The PDK used here is IHP SG13G2 with a modified .lib file: the timing, capacitance and power values were changed, while the .lef, .gds and wire RC files are unchanged. All results below are for the modified .lib, and differ from what the original PDK gives.

`src/rtl/usb_pkg.sv`:
```
`default_nettype none
//==============================================================================
// Package  : usb_pkg
// Purpose  : PID constants, transaction FSM states and completion status codes
//            shared by the host transaction controller.
// Revision : 1.0  initial release
//==============================================================================
package usb_pkg;

    localparam int PID_W   = 4;
    localparam int RETRY_W = 4;

    localparam logic [PID_W-1:0] TOK_IN    = 4'b1001;
    localparam logic [PID_W-1:0] TOK_OUT   = 4'b0001;
    localparam logic [PID_W-1:0] PID_ACK   = 4'b0010;
    localparam logic [PID_W-1:0] PID_NAK   = 4'b1010;
    localparam logic [PID_W-1:0] PID_DATA0 = 4'b0011;
    localparam logic [PID_W-1:0] PID_DATA1 = 4'b1011;

    localparam logic [1:0] ST_OK      = 2'b00;
    localparam logic [1:0] ST_NAK     = 2'b01;
    localparam logic [1:0] ST_TIMEOUT = 2'b10;
    localparam logic [1:0] ST_CRC     = 2'b11;

    typedef enum logic [3:0] {
        S_IDLE      = 4'd0,
        S_TOKEN     = 4'd1,
        S_TOK_WAIT  = 4'd2,
        S_OUT_DATA  = 4'd3,
        S_WAIT_HS   = 4'd4,
        S_WAIT_DATA = 4'd5,
        S_SEND_ACK  = 4'd6,
        S_ACK_WAIT  = 4'd7,
        S_FIN       = 4'd8
    } xact_state_t;

endpackage
`default_nettype wire

```
`src/rtl/usb_host_xact_ctrl_if.sv`:
```
`default_nettype none
//==============================================================================
// Interface: usb_host_xact_ctrl_if
// Purpose  : Request/completion handshake plus link-layer PID/EOP strobes of
//            the host transaction controller.
// Revision : 1.0  initial release
//==============================================================================
interface usb_host_xact_ctrl_if;

    logic                       start;
    logic                       dir;
    logic [6:0]                 addr;
    logic [3:0]                 endp;
    logic                       busy;
    logic                       done;
    logic [1:0]                 status;
    logic                       tx_pid_en;
    logic [usb_pkg::PID_W-1:0]  tx_pid;
    logic [6:0]                 tx_addr;
    logic [3:0]                 tx_endp;
    logic                       tx_data_on;
    logic [usb_pkg::PID_W-1:0]  data_pid;
    logic                       tx_lp_eop_en;
    logic                       rx_pid_en;
    logic [usb_pkg::PID_W-1:0]  rx_pid;
    logic                       rx_lt_eop_en;
    logic                       crc16_err;
    logic                       time_out;

    modport master (
        input  start, dir, addr, endp,
        input  tx_lp_eop_en, rx_pid_en, rx_pid, rx_lt_eop_en, crc16_err, time_out,
        output busy, done, status,
        output tx_pid_en, tx_pid, tx_addr, tx_endp, tx_data_on, data_pid
    );

    modport slave (
        output start, dir, addr, endp,
        output tx_lp_eop_en, rx_pid_en, rx_pid, rx_lt_eop_en, crc16_err, time_out,
        input  busy, done, status,
        input  tx_pid_en, tx_pid, tx_addr, tx_endp, tx_data_on, data_pid
    );

endinterface
`default_nettype wire

```
`src/rtl/usb_retry_cnt.sv`:
```
`default_nettype none
//==============================================================================
// Module   : usb_retry_cnt
// Purpose  : Retry counter with clear, increment and exhausted flag.
// Revision : 1.0  initial release
//==============================================================================
module usb_retry_cnt
    import usb_pkg::*;
#(
    parameter int unsigned MAX_RETRY = 3
) (
    input  logic clk,
    input  logic rst_n,
    input  logic clr,
    input  logic inc,
    output logic exhausted
);

    localparam logic [RETRY_W-1:0] C_MAX = RETRY_W'(MAX_RETRY);

    logic [RETRY_W-1:0] r_cnt;

    always_ff @(posedge clk or negedge rst_n) begin
        if (!rst_n) begin
            r_cnt <= '0;
        end else if (clr) begin
            r_cnt <= '0;
        end else if (inc && (r_cnt != '1)) begin
            r_cnt <= r_cnt + 1'b1;
        end
    end

    assign exhausted = (r_cnt >= C_MAX);

endmodule
`default_nettype wire

```
`src/rtl/usb_host_xact_ctrl.sv`:
```
`default_nettype none
//==============================================================================
// Module   : usb_host_xact_ctrl
// Purpose  : Host IN/OUT transaction initiator: token, data/handshake phase,
//            retries, DATA0/DATA1 toggles and completion status.
// Options  : USB_XACT_NAK_RETRY_EN - NAK consumes retries instead of ending.
// Revision : 1.0  initial release
//==============================================================================
module usb_host_xact_ctrl
    import usb_pkg::*;
#(
    parameter int unsigned MAX_RETRY = 3
) (
    input  logic                  clk,
    input  logic                  rst_n,
    usb_host_xact_ctrl_if.master  bus
);

    xact_state_t        r_state;
    logic               r_dir;
    logic [6:0]         r_addr;
    logic [3:0]         r_endp;
    logic               r_busy;
    logic               r_done;
    logic [1:0]         r_status;
    logic               r_tx_pid_en;
    logic [PID_W-1:0]   r_tx_pid;
    logic               r_tx_data_on;
    logic               r_tog_in;
    logic               r_tog_out;
    logic [PID_W-1:0]   r_rx_pid;
    logic               r_cnt_clr;
    logic               r_cnt_inc;

    logic               w_exhausted;
    logic               w_fail;
    logic [1:0]         w_fail_st;
    logic [PID_W-1:0]   w_exp_in_pid;

    usb_retry_cnt #(.MAX_RETRY(MAX_RETRY)) u_retry_cnt (
        .clk       (clk),
        .rst_n     (rst_n),
        .clr       (r_cnt_clr),
        .inc       (r_cnt_inc),
        .exhausted (w_exhausted)
    );

    assign w_exp_in_pid = r_tog_in ? PID_DATA1 : PID_DATA0;

    // Failed-attempt decode; a received PID takes precedence over a timeout.
    always_comb begin
        w_fail    = 1'b0;
        w_fail_st = ST_TIMEOUT;
        case (r_state)
            S_WAIT_HS: begin
                if (bus.rx_pid_en) begin
                    if (bus.rx_pid == PID_NAK) begin
`ifdef USB_XACT_NAK_RETRY_EN
                        w_fail    = 1'b1;
                        w_fail_st = ST_NAK;
`endif
                    end else if (bus.rx_pid != PID_ACK) begin
                        w_fail = 1'b1;
                    end
                end else if (bus.time_out) begin
                    w_fail = 1'b1;
                end
            end
            S_WAIT_DATA: begin
                if (bus.rx_pid_en) begin
`ifdef USB_XACT_NAK_RETRY_EN
                    if (bus.rx_pid == PID_NAK) begin
                        w_fail    = 1'b1;
                        w_fail_st = ST_NAK;
                    end
`endif
                end else if (bus.rx_lt_eop_en) begin
                    if (bus.crc16_err) begin
                        w_fail    = 1'b1;
                        w_fail_st = ST_CRC;
                    end
                end else if (bus.time_out) begin
                    w_fail = 1'b1;
                end
            end
            default: ;
        endcase
    end

    always_ff @(posedge clk or negedge rst_n) begin
        if (!rst_n) begin
            r_state      <= S_IDLE;
            r_dir        <= 1'b0;
            r_addr       <= '0;
            r_endp       <= '0;
            r_busy       <= 1'b0;
            r_done       <= 1'b0;
            r_status     <= ST_OK;
            r_tx_pid_en  <= 1'b0;
            r_tx_pid     <= TOK_OUT;
            r_tx_data_on <= 1'b0;
            r_tog_in     <= 1'b0;
            r_tog_out    <= 1'b0;
            r_rx_pid     <= '0;
            r_cnt_clr    <= 1'b0;
            r_cnt_inc    <= 1'b0;
        end else begin
            r_tx_pid_en <= 1'b0;
            r_done      <= 1'b0;
            r_cnt_clr   <= 1'b0;
            r_cnt_inc   <= 1'b0;
            case (r_state)
                S_IDLE: begin
                    if (bus.start) begin
                        r_dir     <= bus.dir;
                        r_addr    <= bus.addr;
                        r_endp    <= bus.endp;
                        r_busy    <= 1'b1;
                        r_cnt_clr <= 1'b1;
                        r_state   <= S_TOKEN;
                    end
                end
                S_TOKEN: begin
                    r_tx_pid_en <= 1'b1;
                    r_tx_pid    <= r_dir ? TOK_IN : TOK_OUT;
                    r_state     <= S_TOK_WAIT;
                end
                S_TOK_WAIT: begin
                    if (bus.tx_lp_eop_en) begin
                        if (r_dir) begin
                            r_state <= S_WAIT_DATA;
                        end else begin
                            r_tx_data_on <= 1'b1;
                            r_state      <= S_OUT_DATA;
                        end
                    end
                end
                S_OUT_DATA: begin
                    if (bus.tx_lp_eop_en) begin
                        r_tx_data_on <= 1'b0;
                        r_state      <= S_WAIT_HS;
                    end
                end
                S_WAIT_HS: begin
                    if (bus.rx_pid_en && (bus.rx_pid == PID_ACK)) begin
                        r_tog_out <= ~r_tog_out;
                        r_done    <= 1'b1;
                        r_busy    <= 1'b0;
                        r_status  <= ST_OK;
                        r_state   <= S_FIN;
                    end
`ifndef USB_XACT_NAK_RETRY_EN
                    else if (bus.rx_pid_en && (bus.rx_pid == PID_NAK)) begin
                        r_done   <= 1'b1;
                        r_busy   <= 1'b0;
                        r_status <= ST_NAK;
                        r_state  <= S_FIN;
                    end
`endif
                end
                S_WAIT_DATA: begin
                    if (bus.rx_pid_en) begin
                        r_rx_pid <= bus.rx_pid;
`ifndef USB_XACT_NAK_RETRY_EN
                        if (bus.rx_pid == PID_NAK) begin
                            r_done   <= 1'b1;
                            r_busy   <= 1'b0;
                            r_status <= ST_NAK;
                            r_state  <= S_FIN;
                        end
`endif
                    end else if (bus.rx_lt_eop_en && !bus.crc16_err) begin
                        // A PID not matching the toggle is a duplicate: ACK it, keep the toggle.
                        if (r_rx_pid == w_exp_in_pid) begin
                            r_tog_in <= ~r_tog_in;
                        end
                        r_state <= S_SEND_ACK;
                    end
                end
                S_SEND_ACK: begin
                    r_tx_pid_en <= 1'b1;
                    r_tx_pid    <= PID_ACK;
                    r_state     <= S_ACK_WAIT;
                end
                S_ACK_WAIT: begin
                    if (bus.tx_lp_eop_en) begin
                        r_done   <= 1'b1;
                        r_busy   <= 1'b0;
                        r_status <= ST_OK;
                        r_state  <= S_FIN;
                    end
                end
                S_FIN: begin
                    r_state <= S_IDLE;
                end
                default: begin
                    r_state <= S_IDLE;
                end
            endcase

            if (w_fail) begin
                if (w_exhausted) begin
                    r_done   <= 1'b1;
                    r_busy   <= 1'b0;
                    r_status <= w_fail_st;
                    r_state  <= S_FIN;
                end else begin
                    r_cnt_inc <= 1'b1;
                    r_state   <= S_TOKEN;
                end
            end
        end
    end

    assign bus.busy       = r_busy;
    assign bus.done       = r_done;
    assign bus.status     = r_status;
    assign bus.tx_pid_en  = r_tx_pid_en;
    assign bus.tx_pid     = r_tx_pid;
    assign bus.tx_addr    = r_addr;
    assign bus.tx_endp    = r_endp;
    assign bus.tx_data_on = r_tx_data_on;
    assign bus.data_pid   = (r_dir ? r_tog_in : r_tog_out) ? PID_DATA1 : PID_DATA0;

endmodule
`default_nettype wire

```
`src/flat_wrapper.sv`:
```
// flat-port wrapper written by rule: the top's interface ports become plain ports
module usb_host_xact_ctrl_flat import usb_pkg::*;
#(
    parameter int unsigned MAX_RETRY = 3
)
  (clk, rst_n, bus_start, bus_dir, bus_addr, bus_endp, bus_tx_lp_eop_en, bus_rx_pid_en, bus_rx_pid, bus_rx_lt_eop_en, bus_crc16_err, bus_time_out, bus_busy, bus_done, bus_status, bus_tx_pid_en, bus_tx_pid, bus_tx_addr, bus_tx_endp, bus_tx_data_on, bus_data_pid);
  usb_host_xact_ctrl_if bus_i ();
  input  logic clk;
  input  logic rst_n;
  input wire logic [$bits(bus_i.start)-1:0] bus_start;
  input wire logic [$bits(bus_i.dir)-1:0] bus_dir;
  input wire logic [$bits(bus_i.addr)-1:0] bus_addr;
  input wire logic [$bits(bus_i.endp)-1:0] bus_endp;
  input wire logic [$bits(bus_i.tx_lp_eop_en)-1:0] bus_tx_lp_eop_en;
  input wire logic [$bits(bus_i.rx_pid_en)-1:0] bus_rx_pid_en;
  input wire logic [$bits(bus_i.rx_pid)-1:0] bus_rx_pid;
  input wire logic [$bits(bus_i.rx_lt_eop_en)-1:0] bus_rx_lt_eop_en;
  input wire logic [$bits(bus_i.crc16_err)-1:0] bus_crc16_err;
  input wire logic [$bits(bus_i.time_out)-1:0] bus_time_out;
  output wire logic [$bits(bus_i.busy)-1:0] bus_busy;
  output wire logic [$bits(bus_i.done)-1:0] bus_done;
  output wire logic [$bits(bus_i.status)-1:0] bus_status;
  output wire logic [$bits(bus_i.tx_pid_en)-1:0] bus_tx_pid_en;
  output wire logic [$bits(bus_i.tx_pid)-1:0] bus_tx_pid;
  output wire logic [$bits(bus_i.tx_addr)-1:0] bus_tx_addr;
  output wire logic [$bits(bus_i.tx_endp)-1:0] bus_tx_endp;
  output wire logic [$bits(bus_i.tx_data_on)-1:0] bus_tx_data_on;
  output wire logic [$bits(bus_i.data_pid)-1:0] bus_data_pid;
  assign bus_i.start = bus_start;
  assign bus_i.dir = bus_dir;
  assign bus_i.addr = bus_addr;
  assign bus_i.endp = bus_endp;
  assign bus_i.tx_lp_eop_en = bus_tx_lp_eop_en;
  assign bus_i.rx_pid_en = bus_rx_pid_en;
  assign bus_i.rx_pid = bus_rx_pid;
  assign bus_i.rx_lt_eop_en = bus_rx_lt_eop_en;
  assign bus_i.crc16_err = bus_crc16_err;
  assign bus_i.time_out = bus_time_out;
  assign bus_busy = bus_i.busy;
  assign bus_done = bus_i.done;
  assign bus_status = bus_i.status;
  assign bus_tx_pid_en = bus_i.tx_pid_en;
  assign bus_tx_pid = bus_i.tx_pid;
  assign bus_tx_addr = bus_i.tx_addr;
  assign bus_tx_endp = bus_i.tx_endp;
  assign bus_tx_data_on = bus_i.tx_data_on;
  assign bus_data_pid = bus_i.data_pid;
  usb_host_xact_ctrl #(.MAX_RETRY(MAX_RETRY)) u_core (.clk(clk), .rst_n(rst_n), .bus(bus_i));
endmodule
```
`config.mk`:
```
export PLATFORM = ihp-sg13g2
export DESIGN_NAME = usb_host_xact_ctrl_flat
export DESIGN_NICKNAME = d
export VERILOG_FILES = /design/src/rtl/usb_pkg.sv /design/src/rtl/usb_host_xact_ctrl_if.sv /design/src/rtl/usb_retry_cnt.sv /design/src/rtl/usb_host_xact_ctrl.sv /design/src/flat_wrapper.sv
export SDC_FILE = /design/constraint.sdc
export NUM_CORES = 1
export LEC_CHECK = 0
export ABC_CLOCK_PERIOD_IN_PS = 900
export BUFFER_PORTS_ARGS = -buffer_cell sg13g2_buf_4
export CAP_MARGIN = 20
export CORE_MARGIN = 18
export CORE_UTILIZATION = 53
export DETAILED_ROUTE_END_ITERATION = 16
export LIB_FILES = /design/modified/sg13g2_stdcell_typ_1p20V_25C.lib
export PLACE_DENSITY_LB_ADDON = 0.12
export SYNTH_ARGS = -nofsm -noshare
export SYNTH_HDL_FRONTEND = slang
export SYNTH_SLANG_ARGS = --single-unit
```
`constraint.sdc`:
```
create_clock -name clk -period 0.9 [get_ports clk]
set_input_delay 0.045 -clock clk [delete_from_list [all_inputs] [get_ports clk]]
set_output_delay 0.045 -clock clk [all_outputs]
set_load 0.01 [all_outputs]
```
`ihp-sg13g2_excerpts/config.mk`:
```
# Some lines of ihp-sg13g2/config.mk
# The design's config.mk overrides what is set with ?=.
export DONT_USE_CELLS += \
sg13g2_lgcp_1 \
sg13g2_sighold \
sg13g2_slgcp_1 \
sg13g2_dfrbp_2
export IO_PLACER_V ?= Metal2
export IO_PLACER_H ?= Metal3
export MIN_ROUTING_LAYER    ?= Metal2
export MAX_ROUTING_LAYER    ?= Metal5
```
`ihp-sg13g2_excerpts/tech.lef`:
```
# Some lines of ihp-sg13g2/lef/sg13g2_tech.lef
LAYER Metal2
  TYPE ROUTING ;
  DIRECTION VERTICAL ;
  PITCH 0.48 ;
  WIDTH 0.20 ;
END Metal2
LAYER Metal3
  TYPE ROUTING ;
  DIRECTION HORIZONTAL ;
  PITCH 0.42 ;
  WIDTH 0.20 ;
END Metal3
LAYER Metal4
  TYPE ROUTING ;
  DIRECTION VERTICAL ;
  PITCH 0.48 ;
  WIDTH 0.20 ;
END Metal4
LAYER Metal5
  TYPE ROUTING ;
  DIRECTION HORIZONTAL ;
  PITCH 0.42 ;
  WIDTH 0.20 ;
END Metal5
# Some lines of ihp-sg13g2/lef/sg13g2_stdcell.lef
SITE CoreSite
  CLASS CORE ;
  SIZE 0.48 BY 3.78 ;
END CoreSite
```
`ihp-sg13g2_excerpts/setRC.tcl`:
```
# Some lines of ihp-sg13g2/setRC.tcl
# Resistance in kohm and capacitance in pF, per um of wire. Final timing uses extracted values instead.
set_layer_rc -layer Metal2 -resistance 2.53519E-03 -capacitance 1.69121E-04
set_layer_rc -layer Metal3 -resistance 1.54329E-03 -capacitance 1.82832E-04
set_layer_rc -layer Metal4 -resistance 6.31424E-04 -capacitance 1.66454E-04
set_layer_rc -layer Metal5 -resistance 6.84051E-04 -capacitance 8.57431E-05
set_wire_rc -signal -resistance 2.07259E-03 -capacitance 1.73072E-04
set_wire_rc -clock -resistance 2.48603E-03 -capacitance 1.44812E-04
```
`ihp-sg13g2_excerpts/modified/cells.lib`:
```
/* modified .lib: these are not the original PDK's values */
/* Excerpt of the modified library that the flow read. Cells: for some kinds of gate, the type with
   the most total area after synthesis of run 1. Some cells of the worst setup path after layout of
   run 1 are included. Delay tables are given for some arcs of that path, cut to the rows and
   columns near its slews and loads. Where several tables fit an arc's edges, the slowest sets its
   delay; tables that set no delay on this path are left out. Further tables are examples, with
   their first few index points only. Other cells, attributes and tables are omitted. */
/* /design/modified/sg13g2_stdcell_typ_1p20V_25C.lib (modified) */
library (sg13g2_stdcell_typ_1p20V_25C) {
  delay_model : table_lookup;
  capacitive_load_unit (1,pf);
  leakage_power_unit : "1pW";
  time_unit : "1ns";
  voltage_unit : "1V";
  nom_voltage : 1.2;
  power_lut_template (POWER_7x7ds1) {
    variable_1 : input_transition_time;
    variable_2 : total_output_net_capacitance;
  }
  lu_table_template (TIMING_DELAY_7x7ds1) {
    variable_1 : input_net_transition;
    variable_2 : total_output_net_capacitance;
  }
  power_lut_template (passive_POWER_7x1ds1) {
    variable_1 : input_transition_time;
  }
  cell (sg13g2_a21oi_1) {
    area : 9.072;
    cell_leakage_power : 211.782;
    pin (Y) {
      direction : "output";
      function : "!((A1*A2)+B1)";
      timing () {
        related_pin : "A2";
        timing_sense : negative_unate;
        timing_type : combinational;
        cell_fall (TIMING_DELAY_7x7ds1) {
          index_1 ("0.0186, 0.0966, 0.174");
          index_2 ("0.001, 0.0234");
          values ( \
            "0.0415401, 0.131331", \
            "0.0688989, 0.166804", \
            "0.0868831, 0.197527" \
          );
        }
      }
    }
    pin (A1) {
      direction : "input";
      capacitance : 0.0029235;
      rise_capacitance : 0.00289634;
      fall_capacitance : 0.00295066;
    }
    pin (A2) {
      direction : "input";
      capacitance : 0.00295801;
      rise_capacitance : 0.00300295;
      fall_capacitance : 0.00291307;
    }
    pin (B1) {
      direction : "input";
      capacitance : 0.00279194;
      rise_capacitance : 0.00286034;
      fall_capacitance : 0.00272356;
    }
  }
  cell (sg13g2_a221oi_1) {
    area : 14.5152;
    pin (Y) {
      direction : "output";
      function : "!((A1*A2)+(B1*B2)+C1)";
      timing () {
        related_pin : "A2";
        timing_sense : negative_unate;
        timing_type : combinational;
        when : "(A1 * B1 * !B2 * !C1)";
        cell_rise (TIMING_DELAY_7x7ds1) {
          index_1 ("0.0186, 0.0966");
          index_2 ("0.001, 0.0234, 0.039");
          values ( \
            "0.11269, 0.302365, 0.432734", \
            "0.141444, 0.332313, 0.462878" \
          );
        }
      }
    }
    pin (A1) {
      direction : "input";
      capacitance : 0.00287755;
      rise_capacitance : 0.00285301;
      fall_capacitance : 0.00290209;
    }
    pin (A2) {
      direction : "input";
      capacitance : 0.0029124;
      rise_capacitance : 0.00295924;
      fall_capacitance : 0.00286556;
    }
    pin (B1) {
      direction : "input";
      capacitance : 0.00283679;
      rise_capacitance : 0.00282872;
      fall_capacitance : 0.00284486;
    }
    pin (B2) {
      direction : "input";
      capacitance : 0.00292997;
      rise_capacitance : 0.00299269;
      fall_capacitance : 0.00286726;
    }
    pin (C1) {
      direction : "input";
      capacitance : 0.00277022;
      rise_capacitance : 0.00284537;
      fall_capacitance : 0.00269508;
    }
  }
  cell (sg13g2_and3_1) {
    area : 12.7008;
    cell_leakage_power : 133.462;
    pin (X) {
      direction : "output";
      function : "(A*B*C)";
      timing () {
        related_pin : "A";
        timing_sense : positive_unate;
        timing_type : combinational;
        cell_rise (TIMING_DELAY_7x7ds1) {
          index_1 ("0.0186, 0.0966, 0.174");
          index_2 ("0.001, 0.0234, 0.039");
          values ( \
            "0.0692233, 0.127441, 0.161293", \
            "0.093709, 0.15232, 0.186393", \
            "0.111534, 0.171327, 0.205417" \
          );
        }
      }
    }
    pin (A) {
      direction : "input";
      capacitance : 0.00240893;
      rise_capacitance : 0.00240217;
      fall_capacitance : 0.00241569;
    }
    pin (B) {
      direction : "input";
      capacitance : 0.00238869;
      rise_capacitance : 0.0024287;
      fall_capacitance : 0.00234868;
    }
    pin (C) {
      direction : "input";
      capacitance : 0.00239636;
      rise_capacitance : 0.00244778;
      fall_capacitance : 0.00234493;
    }
  }
  cell (sg13g2_buf_4) {
    area : 14.5152;
    cell_leakage_power : 394.704;
    pin (X) {
      direction : "output";
      function : "A";
      timing () {
        related_pin : "A";
        timing_sense : positive_unate;
        timing_type : combinational;
        cell_fall (TIMING_DELAY_7x7ds1) {
          index_1 ("0.0186, 0.0966");
          index_2 ("0.001, 0.0936");
          values ( \
            "0.0586979, 0.119047", \
            "0.0938544, 0.155152" \
          );
        }
      }
    }
    pin (A) {
      direction : "input";
      capacitance : 0.00303576;
      rise_capacitance : 0.00316454;
      fall_capacitance : 0.00290699;
    }
  }
  cell (sg13g2_dfrbpq_1) {
    area : 48.9888;
    cell_leakage_power : 975.086;
    pin (Q) {
      direction : "output";
      function : "IQ";
      timing () {
        related_pin : "CLK";
        timing_sense : non_unate;
        timing_type : rising_edge;
        cell_rise (TIMING_DELAY_7x7ds1) {
          index_1 ("0.0186, 0.0966");
          index_2 ("0.001, 0.0234, 0.039");
          values ( \
            "0.101603, 0.144011, 0.172167", \
            "0.126024, 0.168806, 0.197037" \
          );
        }
      }
    }
    pin (CLK) {
      direction : "input";
      capacitance : 0.00207726;
      rise_capacitance : 0.00222701;
      fall_capacitance : 0.00190255;
      internal_power () {
        rise_power (passive_POWER_7x1ds1) {
          index_1 ("0.0186, 0.0966, 0.174");
          values ( \
            "0.00894791, 0.00863501, 0.00865639" \
          );
        }
      }
    }
    pin (D) {
      direction : "input";
      capacitance : 0.00106471;
      rise_capacitance : 0.00105715;
      fall_capacitance : 0.00107229;
    }
    pin (RESET_B) {
      direction : "input";
      capacitance : 0.00381499;
      rise_capacitance : 0.00382244;
      fall_capacitance : 0.00380879;
    }
    ff (IQ,IQN) {
      clear : "RESET_B'";
      clocked_on : "CLK";
      next_state : "D";
    }
  }
  cell (sg13g2_dlygate4sd3_1) {
    area : 16.3296;
    pin (X) {
      direction : "output";
      function : "A";
      timing () {
        related_pin : "A";
        timing_sense : positive_unate;
        timing_type : combinational;
        cell_fall (TIMING_DELAY_7x7ds1) {
          index_1 ("0.0186, 0.0966");
          index_2 ("0.001, 0.0234");
          values ( \
            "0.337394, 0.410829", \
            "0.37795, 0.451363" \
          );
        }
      }
    }
    pin (A) {
      direction : "input";
      capacitance : 0.00123143;
      rise_capacitance : 0.00121619;
      fall_capacitance : 0.00124669;
    }
  }
  cell (sg13g2_inv_1) {
    area : 5.4432;
    cell_leakage_power : 107.105;
    pin (Y) {
      direction : "output";
      function : "!(A)";
      timing () {
        related_pin : "A";
        timing_sense : negative_unate;
        timing_type : combinational;
        cell_rise (TIMING_DELAY_7x7ds1) {
          index_1 ("0.0186, 0.0966, 0.174");
          index_2 ("0.001, 0.0234, 0.039");
          values ( \
            "0.0137783, 0.0568809, 0.0858518", \
            "0.0266884, 0.0853439, 0.115469", \
            "0.0331377, 0.10789, 0.141529" \
          );
        }
      }
    }
    pin (A) {
      direction : "input";
      capacitance : 0.00286745;
      rise_capacitance : 0.0029192;
      fall_capacitance : 0.00281571;
    }
  }
  cell (sg13g2_mux2_1) {
    area : 18.144;
    cell_leakage_power : 302.997;
    pin (X) {
      direction : "output";
      function : "(!S*A0)+(S*A1)";
      timing () {
        related_pin : "A0";
        timing_sense : positive_unate;
        timing_type : combinational;
        cell_rise (TIMING_DELAY_7x7ds1) {
          index_1 ("0.0186, 0.0966");
          index_2 ("0.001, 0.0234");
          values ( \
            "0.0629876, 0.119291", \
            "0.0913016, 0.14787" \
          );
        }
      }
      internal_power () {
        related_pin : "S";
        rise_power (POWER_7x7ds1) {
          index_1 ("0.0186, 0.0966, 0.174");
          index_2 ("0.001, 0.0234");
          values ( \
            "0.00934907, 0.00974109", \
            "0.00925499, 0.00962713", \
            "0.00922286, 0.00952207" \
          );
        }
      }
    }
    pin (A0) {
      direction : "input";
      capacitance : 0.00241908;
      rise_capacitance : 0.00245602;
      fall_capacitance : 0.00238213;
    }
    pin (A1) {
      direction : "input";
      capacitance : 0.00250961;
      rise_capacitance : 0.0025464;
      fall_capacitance : 0.00247282;
    }
    pin (S) {
      direction : "input";
      capacitance : 0.00439377;
      rise_capacitance : 0.00443403;
      fall_capacitance : 0.00435351;
    }
  }
  cell (sg13g2_nand2_1) {
    area : 7.2576;
    cell_leakage_power : 162.491;
    pin (Y) {
      direction : "output";
      function : "!(A*B)";
    }
    pin (A) {
      direction : "input";
      capacitance : 0.00265506;
      rise_capacitance : 0.00269343;
      fall_capacitance : 0.00261668;
    }
    pin (B) {
      direction : "input";
      capacitance : 0.00273987;
      rise_capacitance : 0.00284835;
      fall_capacitance : 0.00263138;
    }
  }
  cell (sg13g2_nand2b_1) {
    area : 9.072;
    pin (Y) {
      direction : "output";
      function : "!(!A_N*B)";
      timing () {
        related_pin : "A_N";
        timing_sense : positive_unate;
        timing_type : combinational;
        cell_fall (TIMING_DELAY_7x7ds1) {
          index_1 ("0.0186, 0.0966");
          index_2 ("0.001, 0.0234, 0.039");
          values ( \
            "0.0526263, 0.133296, 0.187123", \
            "0.0796808, 0.160849, 0.214805" \
          );
        }
      }
    }
    pin (A_N) {
      direction : "input";
      capacitance : 0.00206281;
      rise_capacitance : 0.00209033;
      fall_capacitance : 0.00203528;
    }
    pin (B) {
      direction : "input";
      capacitance : 0.00278334;
      rise_capacitance : 0.00289221;
      fall_capacitance : 0.00267448;
    }
  }
  cell (sg13g2_nand3b_1) {
    area : 12.7008;
    pin (Y) {
      direction : "output";
      function : "!(!A_N*B*C)";
      timing () {
        related_pin : "A_N";
        timing_sense : positive_unate;
        timing_type : combinational;
        cell_rise (TIMING_DELAY_7x7ds1) {
          index_1 ("0.174, 0.3294, 0.6408");
          index_2 ("0.001, 0.0234, 0.039");
          values ( \
            "0.0920497, 0.14721, 0.18378", \
            "0.117437, 0.173916, 0.21016", \
            "0.151818, 0.212471, 0.24853" \
          );
        }
      }
    }
    pin (A_N) {
      direction : "input";
      capacitance : 0.00204476;
      rise_capacitance : 0.00207232;
      fall_capacitance : 0.00201718;
    }
    pin (B) {
      direction : "input";
      capacitance : 0.00273524;
      rise_capacitance : 0.00283249;
      fall_capacitance : 0.00263799;
    }
    pin (C) {
      direction : "input";
      capacitance : 0.00275065;
      rise_capacitance : 0.00286226;
      fall_capacitance : 0.00263905;
    }
  }
  cell (sg13g2_nor2_1) {
    area : 7.2576;
    cell_leakage_power : 128.531;
    pin (Y) {
      direction : "output";
      function : "!(A+B)";
      timing () {
        related_pin : "A";
        timing_sense : negative_unate;
        timing_type : combinational;
        cell_rise (TIMING_DELAY_7x7ds1) {
          index_1 ("0.0186, 0.0966");
          index_2 ("0.001, 0.0234, 0.039");
          values ( \
            "0.0293635, 0.121042, 0.183887", \
            "0.0459274, 0.142828, 0.205885" \
          );
        }
      }
    }
    pin (A) {
      direction : "input";
      capacitance : 0.00255417;
      rise_capacitance : 0.00253023;
      fall_capacitance : 0.00257811;
    }
    pin (B) {
      direction : "input";
      capacitance : 0.00245201;
      rise_capacitance : 0.00251393;
      fall_capacitance : 0.00239009;
    }
  }
  cell (sg13g2_o21ai_1) {
    area : 9.072;
    cell_leakage_power : 243.149;
    pin (Y) {
      direction : "output";
      function : "!((A1+A2)*B1)";
      timing () {
        related_pin : "A1";
        timing_sense : negative_unate;
        timing_type : combinational;
        cell_rise (TIMING_DELAY_7x7ds1) {
          index_1 ("0.0186, 0.0966, 0.174");
          index_2 ("0.001, 0.0234, 0.039");
          values ( \
            "0.0494627, 0.165484, 0.244928", \
            "0.0705577, 0.189464, 0.269117", \
            "0.0842742, 0.209986, 0.289931" \
          );
        }
      }
      internal_power () {
        related_pin : "B1";
        rise_power (POWER_7x7ds1) {
          index_1 ("0.0186, 0.0966, 0.174");
          index_2 ("0.001, 0.0234");
          values ( \
            "0.00136365, 0.00177718", \
            "0.00124016, 0.00158713", \
            "0.00135955, 0.00147065" \
          );
        }
      }
    }
    pin (A1) {
      direction : "input";
      capacitance : 0.00330412;
      rise_capacitance : 0.0033949;
      fall_capacitance : 0.00321334;
    }
    pin (A2) {
      direction : "input";
      capacitance : 0.00327379;
      rise_capacitance : 0.00345699;
      fall_capacitance : 0.00309059;
    }
    pin (B1) {
      direction : "input";
      capacitance : 0.00314544;
      rise_capacitance : 0.00323363;
      fall_capacitance : 0.00305725;
    }
  }
  cell (sg13g2_or2_1) {
    area : 9.072;
    cell_leakage_power : 127.533;
    pin (X) {
      direction : "output";
      function : "(A+B)";
      timing () {
        related_pin : "A";
        timing_sense : positive_unate;
        timing_type : combinational;
        cell_rise (TIMING_DELAY_7x7ds1) {
          index_1 ("0.0186, 0.0966");
          index_2 ("0.001, 0.0234");
          values ( \
            "0.042275, 0.0917557", \
            "0.0701478, 0.120021" \
          );
        }
      }
    }
    pin (A) {
      direction : "input";
      capacitance : 0.00182687;
      rise_capacitance : 0.00181988;
      fall_capacitance : 0.00183386;
    }
    pin (B) {
      direction : "input";
      capacitance : 0.00169987;
      rise_capacitance : 0.00173823;
      fall_capacitance : 0.0016615;
    }
  }
  cell (sg13g2_tiehi) {
    area : 7.2576;
    cell_leakage_power : 108.584;
    pin (L_HI) {
      direction : "output";
      function : "1";
    }
  }
  cell (sg13g2_xor2_1) {
    area : 14.5152;
    cell_leakage_power : 312.341;
    pin (X) {
      direction : "output";
      function : "(A^B)";
      timing () {
        related_pin : "A";
        timing_sense : non_unate;
        timing_type : combinational;
        cell_rise (TIMING_DELAY_7x7ds1) {
          index_1 ("0.0186, 0.0966, 0.174");
          index_2 ("0.001, 0.0234, 0.039");
          values ( \
            "0.0334739, 0.10868, 0.160189", \
            "0.0497836, 0.127547, 0.179223", \
            "0.0597645, 0.143429, 0.195538" \
          );
        }
      }
    }
    pin (A) {
      direction : "input";
      capacitance : 0.00465367;
      rise_capacitance : 0.00470906;
      fall_capacitance : 0.00459827;
    }
    pin (B) {
      direction : "input";
      capacitance : 0.00415984;
      rise_capacitance : 0.00422558;
      fall_capacitance : 0.0040941;
    }
  }
}
```
The following results are with the modified .lib, not the original.
### Yosys cells after proc, flatten, opt, wreduce, memory -nomap -nowiden

Index checks and enable logic that the tools add are counted.

* reductions and logical operators: 16
* divide/modulo/power cells: 0
* bitwise logic cells: 3
* equal/unequal tests: 22
* mux-type cells: 66
* shift-type cells: 0
* magnitude comparators: 1
* multiply operators: 0
* add/sub/neg operators: 1

Operators with widths (count)
* $mux W4: 16
* $mux W1: 32
* $pmux W4 S8: 1
* $mux W2: 10
* $eq A4 B3 Y1 const B: 4
* $eq A4 B2 Y1 const B: 3
* $ne A3 B2 Y1 const B: 4
* $ne A4 B2 Y1 const B: 3
* $pmux W4 S2: 1
* $reduce_and A4 Y1: 2
* $reduce_and A7 Y1: 1
* $ne A2 B2 Y1 const B: 3
* $pmux W2 S3: 1
* $reduce_and A2 Y1: 3
* $reduce_bool A2 Y1: 3
* $add A4 B1 Y4 const B: 1
* $eq A4 B1 Y1 const B: 1
* $eq A4 B4 Y1: 1
* $eq A4 B4 Y1 const B: 1
* $ge A4 B2 Y1 const B: 1
* $logic_and A1 B1 Y1: 4
* $logic_not A4 Y1: 1
* $ne A4 B1 Y1 const B: 1
* $ne A4 B4 Y1 const B: 1
* other kinds (7): 10

* latch bits: 0
* input port bits: 24
* output and inout port bits: 25
* memories kept: 0
* bits in registers: 38
* memory bits (read-only): 0
* bits in writable memories: 0
* logic and storage cells: 125

### Longest topological paths before layout

Gate-level depths: netlist of run 1.

* word-level depth: 7
* gate-level depth with buffers: 6
* mapped depth without buffers: 5

### Modules after synthesis

A second synthesis of run 1 with hierarchy kept.

* cell total of the unflattened synthesis: 182
* area total of the unflattened synthesis: 3327.5 um2

By module, submodules not included
* usb_host_xact_ctrl: times used 1, seq. area each 1616.6 um2, area each 2966.5 um2, cells each 160
* usb_retry_cnt: times used 1, seq. area each 196.0 um2, area each 361.1 um2, cells each 22

### Least setup slack after synthesis of run 1

OpenSTA, ideal clock, no wires.

* path type: reg2reg
* start point: register u_core.r_state[3]
* end point: register u_core.r_status[0], in the netlist u_core.bus.status[0]
* path buffers: 0
* period minus slack after synthesis: 681 ps
* stages on the path, launching flop included: 6
* library setup time: 78 ps
* slack: 219 ps
* data arrival time: 603 ps
* data required time: 822 ps
* cell sequence: dfrbpq_1 > nand2b_2 > nor4_2 > a22oi_1 > nor2_2 > mux2_1

* word-level cells in the longest chain between the ends: 4
* elaborated cells between the ends (all ways): 8
* classes of those cells: 3 x eq/ne; 5 x mux

RTL lines
* from (decl): RTL line usb_host_xact_ctrl.sv:19 `xact_state_t r_state;`
* from (signal assigned): RTL line usb_host_xact_ctrl.sv:92 `r_state <= S_IDLE;`
* from (signal assigned): RTL line usb_host_xact_ctrl.sv:120 `r_state <= S_TOKEN;`
* from (signal assigned): RTL line usb_host_xact_ctrl.sv:126 `r_state <= S_TOK_WAIT;`
* $eq A4 B3 Y1 (on tied branches): RTL line usb_host_xact_ctrl.sv:112, usb_host_xact_ctrl.sv:54
* $pmux W2 S3 or $mux W2 (tied branches): RTL line usb_host_xact_ctrl.sv:112, usb_host_xact_ctrl.sv:54
* $mux W2: RTL line usb_host_xact_ctrl.sv:202 `if (w_exhausted) begin`
* $mux W2 (*): RTL line usb_host_xact_ctrl.sv:201 `if (w_fail) begin`
* to (signal assigned): RTL line usb_host_xact_ctrl.sv:205 `r_status <= w_fail_st;`
* to (decl): RTL line usb_host_xact_ctrl.sv:25 `logic [1:0] r_status;`

Mark *: on every way between the ends. The rest lies on a longest branch, timed or not.
A chain may end at the register's enable or synchronous reset.

### Worst setup path after layout of run 1

* start point: input bus_rx_pid[3]
* end point: register u_core.r_state[1]

* word-level cells in the longest chain between the ends: 7
* elaborated cells between the ends (all ways): 20
* classes of those cells: 10 x eq/ne; 7 x mux; 3 x reduce/logical

RTL lines
* from (decl): RTL line flat_wrapper.sv:16 `input wire logic [$bits(bus_i.rx_pid)-1:0] bus_rx_pid;`
* $ne A4 B2 Y1: RTL line usb_host_xact_ctrl.sv:62 `end else if (bus.rx_pid != PID_ACK) begin`
* $mux W1: RTL line usb_host_xact_ctrl.sv:62
* $mux W1: RTL line usb_host_xact_ctrl.sv:57 `if (bus.rx_pid == PID_NAK) begin`
* $mux W1: RTL line usb_host_xact_ctrl.sv:56 `if (bus.rx_pid_en) begin`
* $pmux W1 S2: RTL line usb_host_xact_ctrl.sv:54 `case (r_state)`
* $ne A4 B1 Y1 (no source line), or another cell as far along
* $reduce_and A7 Y1 (no source line)

Several ways; a longest one is shown, not always the timed one.

### The excerpt's cells in the synthesized netlist of run 1

Instances and area
* dfrbpq_1: count 37, area 1812.6 um2
* mux2_1: count 19, area 344.7 um2
* o21ai_1: count 13, area 117.9 um2
* nor2_1: count 14, area 101.6 um2
* a21oi_1: count 11, area 99.8 um2
* nand2_1: count 9, area 65.3 um2
* inv_1: count 10, area 54.4 um2
* nand2b_1: count 5, area 45.4 um2
* buf_4: count 3, area 43.5 um2
* and3_1: count 3, area 38.1 um2
* a221oi_1: count 2, area 29.0 um2
* or2_1: count 2, area 18.1 um2
* xor2_1: count 1, area 14.5 um2
* nand3b_1: count 1, area 12.7 um2
* tiehi: count 1, area 7.3 um2
* other types (16): count 45, area 468.0 um2
* all cells: count 176, area 3273.0 um2

### Worst setup path after layout of run 1, arc by arc

Loads are pin plus wire capacitance. Wire resistance can move a delay away from a plain table lookup.

* path type: in2reg
* input arrival: 0.0450 ns

Arcs
* dlygate4sd3_1: arc A -> X, edge in and out fall -> fall, input wire delay 0.0000 ns, input slew 0.0000 ns, fanout 1, output load 0.0050 pF, cell delay 0.3410 ns, arrival at the output 0.3860 ns
* buf_4: arc A -> X, edge in and out fall -> fall, input wire delay 0.0000 ns, input slew 0.0399 ns, fanout 4, output load 0.0133 pF, cell delay 0.0764 ns, arrival at the output 0.4624 ns
* nand2b_1: arc A_N -> Y, edge in and out fall -> fall, input wire delay 0.0001 ns, input slew 0.0240 ns, fanout 2, output load 0.0113 pF, cell delay 0.0916 ns, arrival at the output 0.5541 ns
* a221oi_1: arc A2 -> Y, edge in and out fall -> rise, input wire delay 0.0001 ns, input slew 0.0679 ns, fanout 4, output load 0.0181 pF, cell delay 0.2758 ns, arrival at the output 0.8299 ns
* nand3b_1: arc A_N -> Y, edge in and out rise -> rise, input wire delay 0.0004 ns, input slew 0.2675 ns, fanout 1, output load 0.0046 pF, cell delay 0.1162 ns, arrival at the output 0.9465 ns
* a21oi_1: arc A2 -> Y, edge in and out rise -> fall, input wire delay 0.0001 ns, input slew 0.0413 ns, fanout 1, output load 0.0032 pF, cell delay 0.0585 ns, arrival at the output 1.0050 ns

* data arrival time: 1.0051 ns
* data required time: 1.0245 ns
* slack: 0.0194 ns

The following results are with the modified .lib, not the original.
==> results of run 1 <==
-- cells by family (layout without fill, tap and decap cells) --
family                    after synthesis  count (layout)  share of synthesized area
other                                   2               4                    0.00443
and+or+nand+nor                        66              66                      0.187
muxes                                  19              19                      0.105
AOI/OAI and AO/OA                      32              32                     0.0964
xor gates and xnor gates                1               1                    0.00443
DFF                                    37              37                      0.554
buffers and inverters                  19             100                     0.0488
-- layer usage --
metal   part of all wire  vias up
Metal1                 -      803
Metal2              0.58      671
Metal3              0.39       42
Metal4             0.028        3
Metal5            0.0014        -
-- worst register-to-register path: cells and delay by family, from the launching register on --
family                 cells  stage delay (ps)
AND/OR/NAND/NOR            3              280
AO/OA/AOI/OAI              1              100
multiplexers               1              130
buffers and inverters      1              110
flip-flops                 1              140
-- placed cells by master, fill, tap and decap left out, types with 4 or more instances in the layout --
cell / netlist / routed
a21oi_1: 11 / 11
a22oi_1: 4 / 4
buf_1: 4 / 12
buf_2: 1 / 7
buf_4: 3 / 53
dfrbpq_1: 37 / 37
dlygate4sd3_1: 0 / 18
inv_1: 10 / 10
mux2_1: 19 / 19
nand2_1: 9 / 9
nand2b_1: 5 / 5
nand3_1: 7 / 7
nor2_1: 14 / 14
nor2b_1: 5 / 5
nor3_1: 7 / 7
o21ai_1: 13 / 13
-- repair_timing --
item / 4_1_cts / 5_1_grt
hold endpoints to repair: 11 / 7
setup endpoints to repair: 0 / 1
hold buffers: 11 / 7
resized for setup: 0 / 0
setup buffers: 0 / 2
-- power by group through the flow --
stage               clock, mW  combinational (mW)  sequential [mW]
finish                  0.718                2.01             2.99
global route            0.815                2.22             3.06
CTS                     0.738                2.01             2.99
detailed placement          0                1.96             3.01
global placement            0                1.92             2.98
floorplan                   0                1.15             2.97
-- registers in the layout, indices dropped and copies added, names as in the netlist --
signal                    count
u_core.r_cnt_clr              1
u_core.bus.tx_data_on         1
u_core.r_tog_in               1
u_core.bus.busy               1
u_core.bus.tx_addr            7
u_core.bus.tx_endp            4
u_core.r_state                4
u_core.bus.done               1
u_core.u_retry_cnt.r_cnt      4
u_core.r_rx_pid               4
u_core.bus.tx_pid_en          1
u_core.r_dir                  1
u_core.r_cnt_inc              1
u_core.bus.tx_pid             3
u_core.bus.status             2
u_core.r_tog_out              1
-- final cells by class --
class	count	area, µm²	share of cell area
sequential	37	1810	0.412
multi-input combinational	118	1290	0.293
timing repair buffer	78	1060	0.240
clock buffer	12	158	0.0359
inverter	10	54.4	0.0124
tie	4	29.0	0.00660
-- worst max path at each step --
stage | from | to | slack, ps | cells past startpoint
detailed placement | u_core.r_state[3]$_DFFE_PN0P_ | u_core.bus.status[0]$_DFF_PN0_ | 60 | 5
global placement | u_core.r_state[1]$_DFFE_PN0P_ | u_core.bus.tx_addr[2]$_DFFE_PN0P_ | 130 | 5
CTS | bus_rx_pid[3] | u_core.r_state[1]$_DFFE_PN0P_ | 40 | 6
floorplan | u_core.r_state[3]$_DFFE_PN0P_ | u_core.bus.status[0]$_DFF_PN0_ | 220 | 5
global route | bus_rx_pid[0] | u_core.bus.busy$_DFF_PN0_ | 8 | 8
finish | bus_rx_pid[3] | u_core.r_state[1]$_DFFE_PN0P_ | 20 | 6
-- through the flow --
| step | setup slack, ps | utilization | instances |
|---|---|---|---|
| finish | 19.4 | 0.743 | 259 |
| global placement | 132 | 0.664 | 227 |
| global route | 8.36 | 0.743 | 259 |
| detailed placement | 56.4 | 0.664 | 227 |
| floorplan | 219 | - | 178 |
| CTS | 39.5 | 0.721 | 250 |
==> out/metrics.yaml, run 1 <==
run_status:
  status: "finished, final reports clean"
cts:
  h-tree-depth: 3
  cts_root_buf: "buf_4"
  cts_buffers: 9
  cts_tree: "built"
  clock_sinks: 37
  cts_buffer_depth: 2
  clk_pin_slew_worst_paths_ps: 40
  clock_latency_ps: 200
synth:
  synthTopCellsByArea: "dfrbpq_1 (55%), mux2_1 (11%), o21ai_1 (3.6%), nor2_1 (3.1%), a21oi_1 (3.0%)"
  synth.most_common_cell: "dfrbpq_1"
  synthCells: 176
  ys.warnings.count: 1
  synth.top_cell.area_share: 0.554
  ys_seq_area_frac: 0.554
  syn_area_per_cell_um2: 18.6
  synth_cell_types: 31
  synth_ff_type: "dfrbpq_1"
  synth.largest_area_cell: "dfrbpq_1"
  syn_area_um2: 3270
  synth_commonest_cells: "dfrbpq_1 (37), mux2_1 (19), nor2_1 (14)"
  synth-seq-cells: 37
pwr:
  power.total_mw: 5.72
  p_comb_frac: 0.352
  power_density_nw_per_um2: 1300
  p_int_mw: 4.20
  p_sw_frac: 0.265
  p_seq_frac: 0.522
  clkPwrFrac: 0.126
  leakagePower_nw: 225
  switchingPower_mw: 1.51
  ir_drop_mv: 6.17
layout:
  layout-drive-gt1-share: 0.251
  synthToLayoutAreaGrowth_pct: 34.3
  n_fill_cell: 244
  diodes: 0
  finish.net_count: 282
  final_cell_area_um2: 4400
setup_path:
  worst_path_largest_cell_delay_ps: 340
  r2r_end: "u_core.bus.status[0]$_DFF_PN0_"
  cp_top_family: "buffers and inverters"
  cp_max_fo: 4
  cp-start-kind: "input port"
  cp.required_ps: 1020
  critPathArrivalTime_ps: 1010
  cp-end-kind: "flop"
  reg2reg_setup_slack_ps: 70
  crit_type: "in2reg"
  timing.rr.start: "u_core.r_state[3]$_DFFE_PN0P_"
  crit_chain: "dlygate4sd3_1 > buf_4 > nand2b_1 > a221oi_1 > nand3b_1 > a21oi_1"
  r2r_cells: 6
  path_buf_inv: 2
  cp_slowest_cell: "dlygate4sd3_1"
timing:
  setup_viol: 0
  tns_ps: 0
  drv_fanout: 0
  period_minus_slack_ps: 881
  skew_ps: 3.97
  fmax_mhz: 1140
  timing.hold.ws_ps: 48.0
  report.final.slew_viol_count: 0
  rsz0062_at_grt: "no"
  period_share: 0.978
  finalHoldViolations: 0
  tightest_slew_ps: 268
  max_slew_margin: 0.893
hold_path:
  hp-start: "bus_crc16_err"
  hold_class: "in2reg"
  min_to: "u_core.r_tog_in$_DFFE_PN0P_"
  holdPathStages: 4
grt:
  use_metal2: 0.193
  antenna_found_initial: 0
  grt_usage: 0.0706
  grtUsagemetal4: 0.00110
  grt_pass1_wl_um: 9820
  grt_max_degree: 9
  grt_pass1_vias: 1534
  grt_busiest_layer: "Metal2"
  grt_use_metal3: 0.0997
  grt.overflow.total: 0
detailed_routing:
  drc: 0
  dr_total_vias: 1519
  drt_first_pass_iters: 4
  via_per_inst: 5.86
  dr.first_iter.drc_count: 113
  wirelength_um: 6380
  dr_wl_metal4_um: 181
  avgRoutedWirePerCell_um: 24.6
  wirelength_metal2_um: 3680
  drtAntennaViolNets: 0
  wl_metal3_um: 2510
floorplanning:
  die_area_um2: 13100
  num_rows: 20
  io-pin-count: 49
  design.core.area_um2: 5910
  initial_core_util: 0.553
  tap-cell-count: 0
  fp.dieW_um: 115
  die_h_um: 115
flow_run:
  drv_cap: 0
placed_design:
  place.gp.congestion: 0.479
  port_buffers: 44
  dp_hpwl_um: 4930
  place_area_um2: 3930
Power figures use the tool's default switching activity.
==> run 2, diff against run 1 <==
==> constraint.sdc (replaced) <==
create_clock -name clk -period 0.9 [get_ports clk]
set_input_delay 0.09 -clock clk [delete_from_list [all_inputs] [get_ports clk]]
set_output_delay 0.09 -clock clk [all_outputs]
set_load 0.01 [all_outputs]
The following results are with the modified .lib, not the original.
==> run 2 against run 1 <==
Net effect: setup slack improved by 39 ps; highest routed layer is now Metal4; die area did not move; clock skew rose by 2.0 ps; via count fell by 0.72%; sequential cell count did not move; wire length barely moved; hold slack got worse by 31 ps; largest cell class unchanged; total power rose by 0.27%; cell count fell by 6.6%; global-route usage fell by 0.072 points.
==> out/metrics.yaml, run 2 (same netlist as run 1, synthesis figures left out) <==
run_status:
  status: "finished, final reports clean"
hold_path:
  hp-start: "bus_dir"
  hold_class: "in2reg"
  min_to: "u_core.r_dir$_DFFE_PN0P_"
  holdPathStages: 3  # -1
cts:
  clock_latency_ps: 200  # about the same
  cts_buffers: 9  # unchanged
  clk_pin_slew_worst_paths_ps: 40  # about the same
  cts_buffer_depth: 2  # unchanged
  cts_root_buf: "buf_4"
  cts_tree: "built"
  h-tree-depth: 3  # unchanged
  ctsHoldBuffers: 0  # -11
  clock_sinks: 37  # unchanged
setup_path:
  crit_top_cell: "nand2b_1"
  worst_path_largest_cell_delay_ps: 150  # -190 ps
  cp.required_ps: 1020  # about the same
  reg2reg_setup_slack_ps: 60  # about the same
  cp_slowest_cell: "dfrbpq_1"
  crit_type: "reg2reg"
  cp_max_fo: 8  # +4
  critPathArrivalTime_ps: 960  # -50 ps
  cp-end-kind: "flop"
  crit_chain: "buf_2 > nand2b_1 > a22oi_1 > inv_1 > nor4_1 > nand2b_1"
  timing.rr.start: "u_core.r_state[0]$_DFFE_PN0P_"
  r2r_cells: 6  # unchanged
  r2r_end: "u_core.r_state[2]$_DFFE_PN0P_"
  cp-start-kind: "flop"
pwr:
  power.total_mw: 5.73  # +0.27%
  p_int_mw: 4.18  # -0.67%
  p_comb_frac: 0.352  # about the same
  switchingPower_mw: 1.56  # +2.9%
  leakagePower_nw: 246  # +9.2%
  clkPwrFrac: 0.126  # about the same
  power_density_nw_per_um2: 1390  # +7.1%
  p_sw_frac: 0.272  # +0.00692
  p_seq_frac: 0.522  # about the same
  ir_drop_mv: 9.70  # +57%
floorplanning:
  initial_core_util: 0.553  # unchanged
  io-pin-count: 49  # unchanged
  die_h_um: 115  # unchanged
  fp.dieW_um: 115  # unchanged
  die_area_um2: 13100  # unchanged
  tap-cell-count: 0  # unchanged
  num_rows: 20  # unchanged
  design.core.area_um2: 5910  # unchanged
detailed_routing:
  dr_wl_metal4_um: 222  # +23%
  drtAntennaViolNets: 0  # unchanged
  dr_total_vias: 1508  # -0.72%
  top_signal_layer_used: "Metal4"
  drc: 0  # unchanged
  via_per_inst: 6.23  # +6.2%
  dr.first_iter.drc_count: 89  # -21%
  drt_first_pass_iters: 4  # unchanged
  wirelength_metal2_um: 3640  # -1.1%
  wl_metal3_um: 2520  # +0.24%
  avgRoutedWirePerCell_um: 26.3  # +7.0%
  wirelength_um: 6380  # about the same
grt:
  grt_usage: 0.0699  # -0.000722
  grt.overflow.total: 0  # unchanged
  antenna_found_initial: 0  # unchanged
  grt_pass1_wl_um: 9870  # +0.52%
  grt_pass1_vias: 1534  # unchanged
  grt_max_degree: 9  # unchanged
timing:
  max_slew_margin: 0.878  # -0.0154
  tightest_slew_ps: 306  # +38.6 ps
  report.final.slew_viol_count: 0  # unchanged
  finalHoldViolations: 0  # unchanged
  skew_ps: 5.97  # +2.00 ps
  drv_fanout: 0  # unchanged
  fmax_mhz: 1190  # +4.6%
  setup_viol: 0  # unchanged
  period_minus_slack_ps: 842  # -38.9 ps
  period_share: 0.935  # -0.0432
layout:
  diodes: 0  # unchanged
  layout_common_cells: "buf_4 (53), dfrbpq_1 (37), mux2_1 (19)"
  largest_reg_flops: 7  # unchanged
  n_fill_cell: 274  # +12%
  finish.net_count: 265  # -6.0%
  final_cell_area_um2: 4120  # -6.4%
  final_common_cell: "buf_4"
  layout-drive-gt1-share: 0.273  # +0.0218
  post-route-util: 0.696  # -0.0475
  synthToLayoutAreaGrowth_pct: 25.7
placed_design:
  place_area_um2: 3930  # unchanged
  dp_hpwl_um: 4950  # +0.45%
  port_buffers: 44  # unchanged
  place.gp.congestion: 0.480  # +0.13%
flow_run:
  drv_cap: 0  # unchanged
[run 2: power by group through the flow]
stage | clock [mW] | combinational [mW] | sequential (mW)
2_1_floorplan | 0 | 1.15 | 2.97
3_3_place_gp | 0 | 1.92 | 2.98
3_5_place_dp | 0 | 1.98 | 3.00
4_1_cts | 0.739 | 2.00 | 3.00
5_1_grt | 0.802 | 2.23 | 3.07
6_report | 0.721 | 2.02 | 2.99
[run 2: what timing repair did]
| action | CTS | global route |
|---|---|---|
| setup endpoints to repair | 0 | 3 |
| setup buffers | 0 | 3 |
| hold endpoints to repair | 0 | 0 |
| resized for setup | 0 | 1 |
[run 2: worst max-delay path by stage]
stage	startpoint	end	depth (start not counted)
after floorplan	u_core.r_state[3]$_DFFE_PN0P_	u_core.bus.status[0]$_DFF_PN0_	5
after global placement	u_core.r_state[1]$_DFFE_PN0P_	u_core.bus.tx_addr[3]$_DFFE_PN0P_	5
after detailed placement	u_core.r_state[3]$_DFFE_PN0P_	u_core.bus.status[0]$_DFF_PN0_	5
after CTS	u_core.r_state[3]$_DFFE_PN0P_	u_core.bus.status[0]$_DFF_PN0_	5
after global routing	u_core.r_state[0]$_DFFE_PN0P_	u_core.r_state[2]$_DFFE_PN0P_	6
final	u_core.r_state[0]$_DFFE_PN0P_	u_core.r_state[2]$_DFFE_PN0P_	6
[run 2: cell type report]
| cell class | count | area (µm²) | area share |
|---|---|---|---|
| Multi-Input combinational cell | 118 | 1290 | 0.314 |
| Clock buffer | 12 | 158 | 0.0384 |
| Inverter | 10 | 54.4 | 0.0132 |
| Timing Repair Buffer | 61 | 769 | 0.187 |
| Sequential cell | 37 | 1810 | 0.440 |
| Tie cell | 4 | 29.0 | 0.00705 |
[run 2: metal layers]
| metal | global-route usage | up-vias |
|---|---|---|
| Metal5 | 0 | - |
| Metal4 | 0.00331 | 0 |
| Metal3 | 0.0968 | 50 |
| Metal2 | 0.192 | 694 |
| Metal1 | - | 764 |
[run 2: per-stage QoR]
step                hold WS, ps  instances  setup TNS [ps]  worst slack (ps)
global route               15.7        242           -2.47             -2.47
CTS                        13.6        239               0              49.2
global placement            159        227               0               113
floorplan                   151        178               0               219
detailed placement          163        227               0              42.8
finish                     17.3        242               0              58.3
[run 2: worst max-delay path: cells and delay by family (launching register included)]
| kind | cells | cell delay [ps] |
|---|---|---|
| buffers and inverters | 2 | 170 |
| and+or+nand+nor | 3 | 280 |
| DFF | 1 | 150 |
| AOI/OAI and AO/OA | 1 | 150 |
==> run 3, diff against run 2 <==
- ABC_AREA: default -> 1
- CAP_MARGIN: 20 -> default
The following results are with the modified .lib, not the original.
==> run 3 against run 2 <==
Net effect: setup slack improved by 96 ps; synthesized cell count grew 11%; register-to-register slack gained 96 ps; first-iteration DRC count up 10%; hold slack better by 16 ps; via count decreased by 7.1%; critical path type unchanged; largest power group unchanged.
==> out/metrics.yaml, run 3 <==
synth:
  synthTopCellsByArea: "dfrbpq_1 (55%), mux2_1 (8.3%), nor2_1 (6.4%), inv_1 (4.0%), nor2_2 (4.0%)"
  synth.top_cell.area_share: 0.550  # -0.00399
  synth_ff_type: "dfrbpq_1"
  syn_area_per_cell_um2: 16.8  # -9.6%
  ys.warnings.count: 1  # unchanged
  synth_cell_types: 26  # -16%
  synth-seq-cells: 37  # unchanged
  ys_seq_area_frac: 0.550  # -0.00399
  synth.most_common_cell: "dfrbpq_1"
  synth.largest_area_cell: "dfrbpq_1"
  syn_area_um2: 3300  # +0.72%
  synth_commonest_cells: "dfrbpq_1 (37), nor2_1 (29), inv_1 (24)"
  synthCells: 196  # +11%
floorplanning:
  num_rows: 20  # unchanged
  die_area_um2: 13200  # +0.50%
  die_h_um: 115  # +0.25%
  design.core.area_um2: 5910  # unchanged
  io-pin-count: 49  # unchanged
  tap-cell-count: 0  # unchanged
  initial_core_util: 0.557  # +0.00399
  fp.dieW_um: 115  # +0.25%
grt:
  grt.overflow.total: 0  # unchanged
  antenna_found_initial: 0  # unchanged
  grt_usage: 0.0663  # -0.00367
  grt_max_degree: 9  # unchanged
  grt_pass1_wl_um: 9390  # -4.9%
  grt_pass1_vias: 1523  # -0.72%
placed_design:
  dp_hpwl_um: 4990  # +0.91%
  port_buffers: 44  # unchanged
  place.gp.congestion: 0.515  # +7.3%
timing:
  period_minus_slack_ps: 746  # -95.8 ps
  tightest_slew_ps: 171  # -135 ps
  setup_viol: 0  # unchanged
  tns_ps: 0  # unchanged
  drv_fanout: 0  # unchanged
  rsz0062_at_grt: "no"
  max_slew_margin: 0.932  # +0.0539
  finalHoldViolations: 0  # unchanged
  skew_ps: 2.66  # -3.32 ps
  report.final.slew_viol_count: 0  # unchanged
  fmax_mhz: 1340  # +13%
  period_share: 0.829  # -0.106
pwr:
  switchingPower_mw: 1.45  # -7.1%
  p_sw_frac: 0.260  # -0.0117
  ir_drop_mv: 9.86  # +1.6%
  p_int_mw: 4.12  # -1.4%
  power.total_mw: 5.56  # -3.0%
  leakagePower_nw: 243  # -1.3%
  p_seq_frac: 0.519  # -0.003
  power_density_nw_per_um2: 1350  # -2.8%
  p_comb_frac: 0.355  # +0.003
  clkPwrFrac: 0.126  # about the same
layout:
  layout-drive-gt1-share: 0.316  # +0.0437
  finish.net_count: 279  # +5.3%
  diodes: 0  # unchanged
  synthToLayoutAreaGrowth_pct: 24.6
  final_common_cell: "buf_4"
  largest_reg_flops: 7  # unchanged
  post-route-util: 0.694  # -0.00123
  layout_common_cells: "buf_4 (53), dfrbpq_1 (37), nor2_1 (29)"
detailed_routing:
  dr.first_iter.drc_count: 98  # +10%
  via_per_inst: 5.47  # -12%
  drtAntennaViolNets: 0  # unchanged
  avgRoutedWirePerCell_um: 23.1  # -12%
  drc: 0  # unchanged
  wirelength_um: 5920  # -7.1%
  drt_first_pass_iters: 4  # unchanged
  dr_total_vias: 1401  # -7.1%
setup_path:
  cp.required_ps: 1020  # about the same
  cp_max_fo: 8  # unchanged
  crit_type: "reg2reg"
  cp-start-kind: "flop"
  critPathArrivalTime_ps: 860  # -100 ps
  cp-end-kind: "flop"
cts:
  cts_buffer_depth: 2  # unchanged
  h-tree-depth: 3  # unchanged
  cts_tree: "built"
  clk_pin_slew_worst_paths_ps: 30  # about the same
  clock_sinks: 37  # unchanged
  cts_root_buf: "buf_4"
  cts_resized: 0  # unchanged
  clock_latency_ps: 190  # about the same
  ctsHoldBuffers: 0  # unchanged
  cts_buffers: 9  # unchanged
  postCtsSetupRepairBufs: 0  # unchanged
run_status:
  status: "finished, final reports clean"
flow_run:
  drv_cap: 0  # unchanged
hold_path:
  hold_class: "in2reg"
[run 3: changes by cell type after synthesis, moves of 5 or more]
cell     before  now
inv_1        10   24
nand2_1       9   16
nand3_1       7    2
nor2_1       14   29
nor2_2        3   12
nor3_1        7   12
[run 3: power by group through the flow]
stage          sequential [mW]  combinational (mW)  clock [mW]
2_1_floorplan             2.91                1.15           0
3_3_place_gp              2.88                1.93           0
3_5_place_dp              2.92                1.99           0
4_1_cts                   2.90                2.00       0.728
5_1_grt                   2.95                2.19       0.787
6_report                  2.89                1.98       0.702
[run 3: kinds of logic (layout without fill, tap and decap cells)]
group,after synthesis,in the layout,synth area share
and+or+nand+nor,92,92,0.248
DFF,37,37,0.550
buffers and inverters,32,90,0.0633
AOI/OAI and AO/OA,17,17,0.0479
muxes,15,15,0.0826
other,2,4,0.00440
xor gates and xnor gates,1,1,0.00440
[run 3: layer usage]
metal   global-route usage  vias to the layer above  routed length (µm)
Metal4                   0                        0                 152
Metal3              0.0906                       30                2200
Metal5                   0                        -                   0
Metal1                   -                      760                   -
Metal2               0.186                      611                3570
[run 3: worst max-delay path: stages, from the launching register on]
cell and delay (ps):
dfrbpq_1 140, nor2_2 80, nand2_2 60, nor2b_2 110, buf_2 150, mux2_1 140
[run 3: layout make-up]
class / count / area [µm²]
Multi-Input combinational cell: 125 / 1260
Clock buffer: 12 / 158
Fill cell: 290 / 1810
Inverter: 27 / 156
Timing Repair Buffer: 51 / 691
Sequential cell: 37 / 1810
Tie cell: 4 / 29.0
[run 3: final timing paths]
kind	startpoint	to	slack, ps	depth (start not counted)
setup / recovery	u_core.r_state[2]$_DFFE_PN0P_	u_core.bus.tx_endp[0]$_DFFE_PN0P_	150	5
hold / removal	bus_rx_pid[2]	u_core.r_rx_pid[2]$_DFFE_PN0P_	30	3
setup reg to reg	u_core.r_state[2]$_DFFE_PN0P_	u_core.bus.tx_endp[0]$_DFFE_PN0P_	150	5
hold reg to reg	u_core.r_tog_out$_DFFE_PN0P_	u_core.r_tog_out$_DFFE_PN0P_	170	1
max in group asynchronous	rst_n	u_core.bus.done$_DFF_PN0_	520	3
min in group asynchronous	rst_n	u_core.bus.tx_addr[0]$_DFFE_PN0P_	50	1
[run 3: metrics by stage]
stage | std cells | instance area, µm² | setup WS (ps) | hold WS [ps]
detailed placement | 244 | 3950 | 154 | 166
floorplan | 198 | 3310 | 308 | 145
global route | 256 | 4110 | 85.1 | 20.2
global placement | 244 | 3950 | 190 | 160
CTS | 256 | 4110 | 146 | 24.1
finish | 256 | 4110 | 154 | 32.9
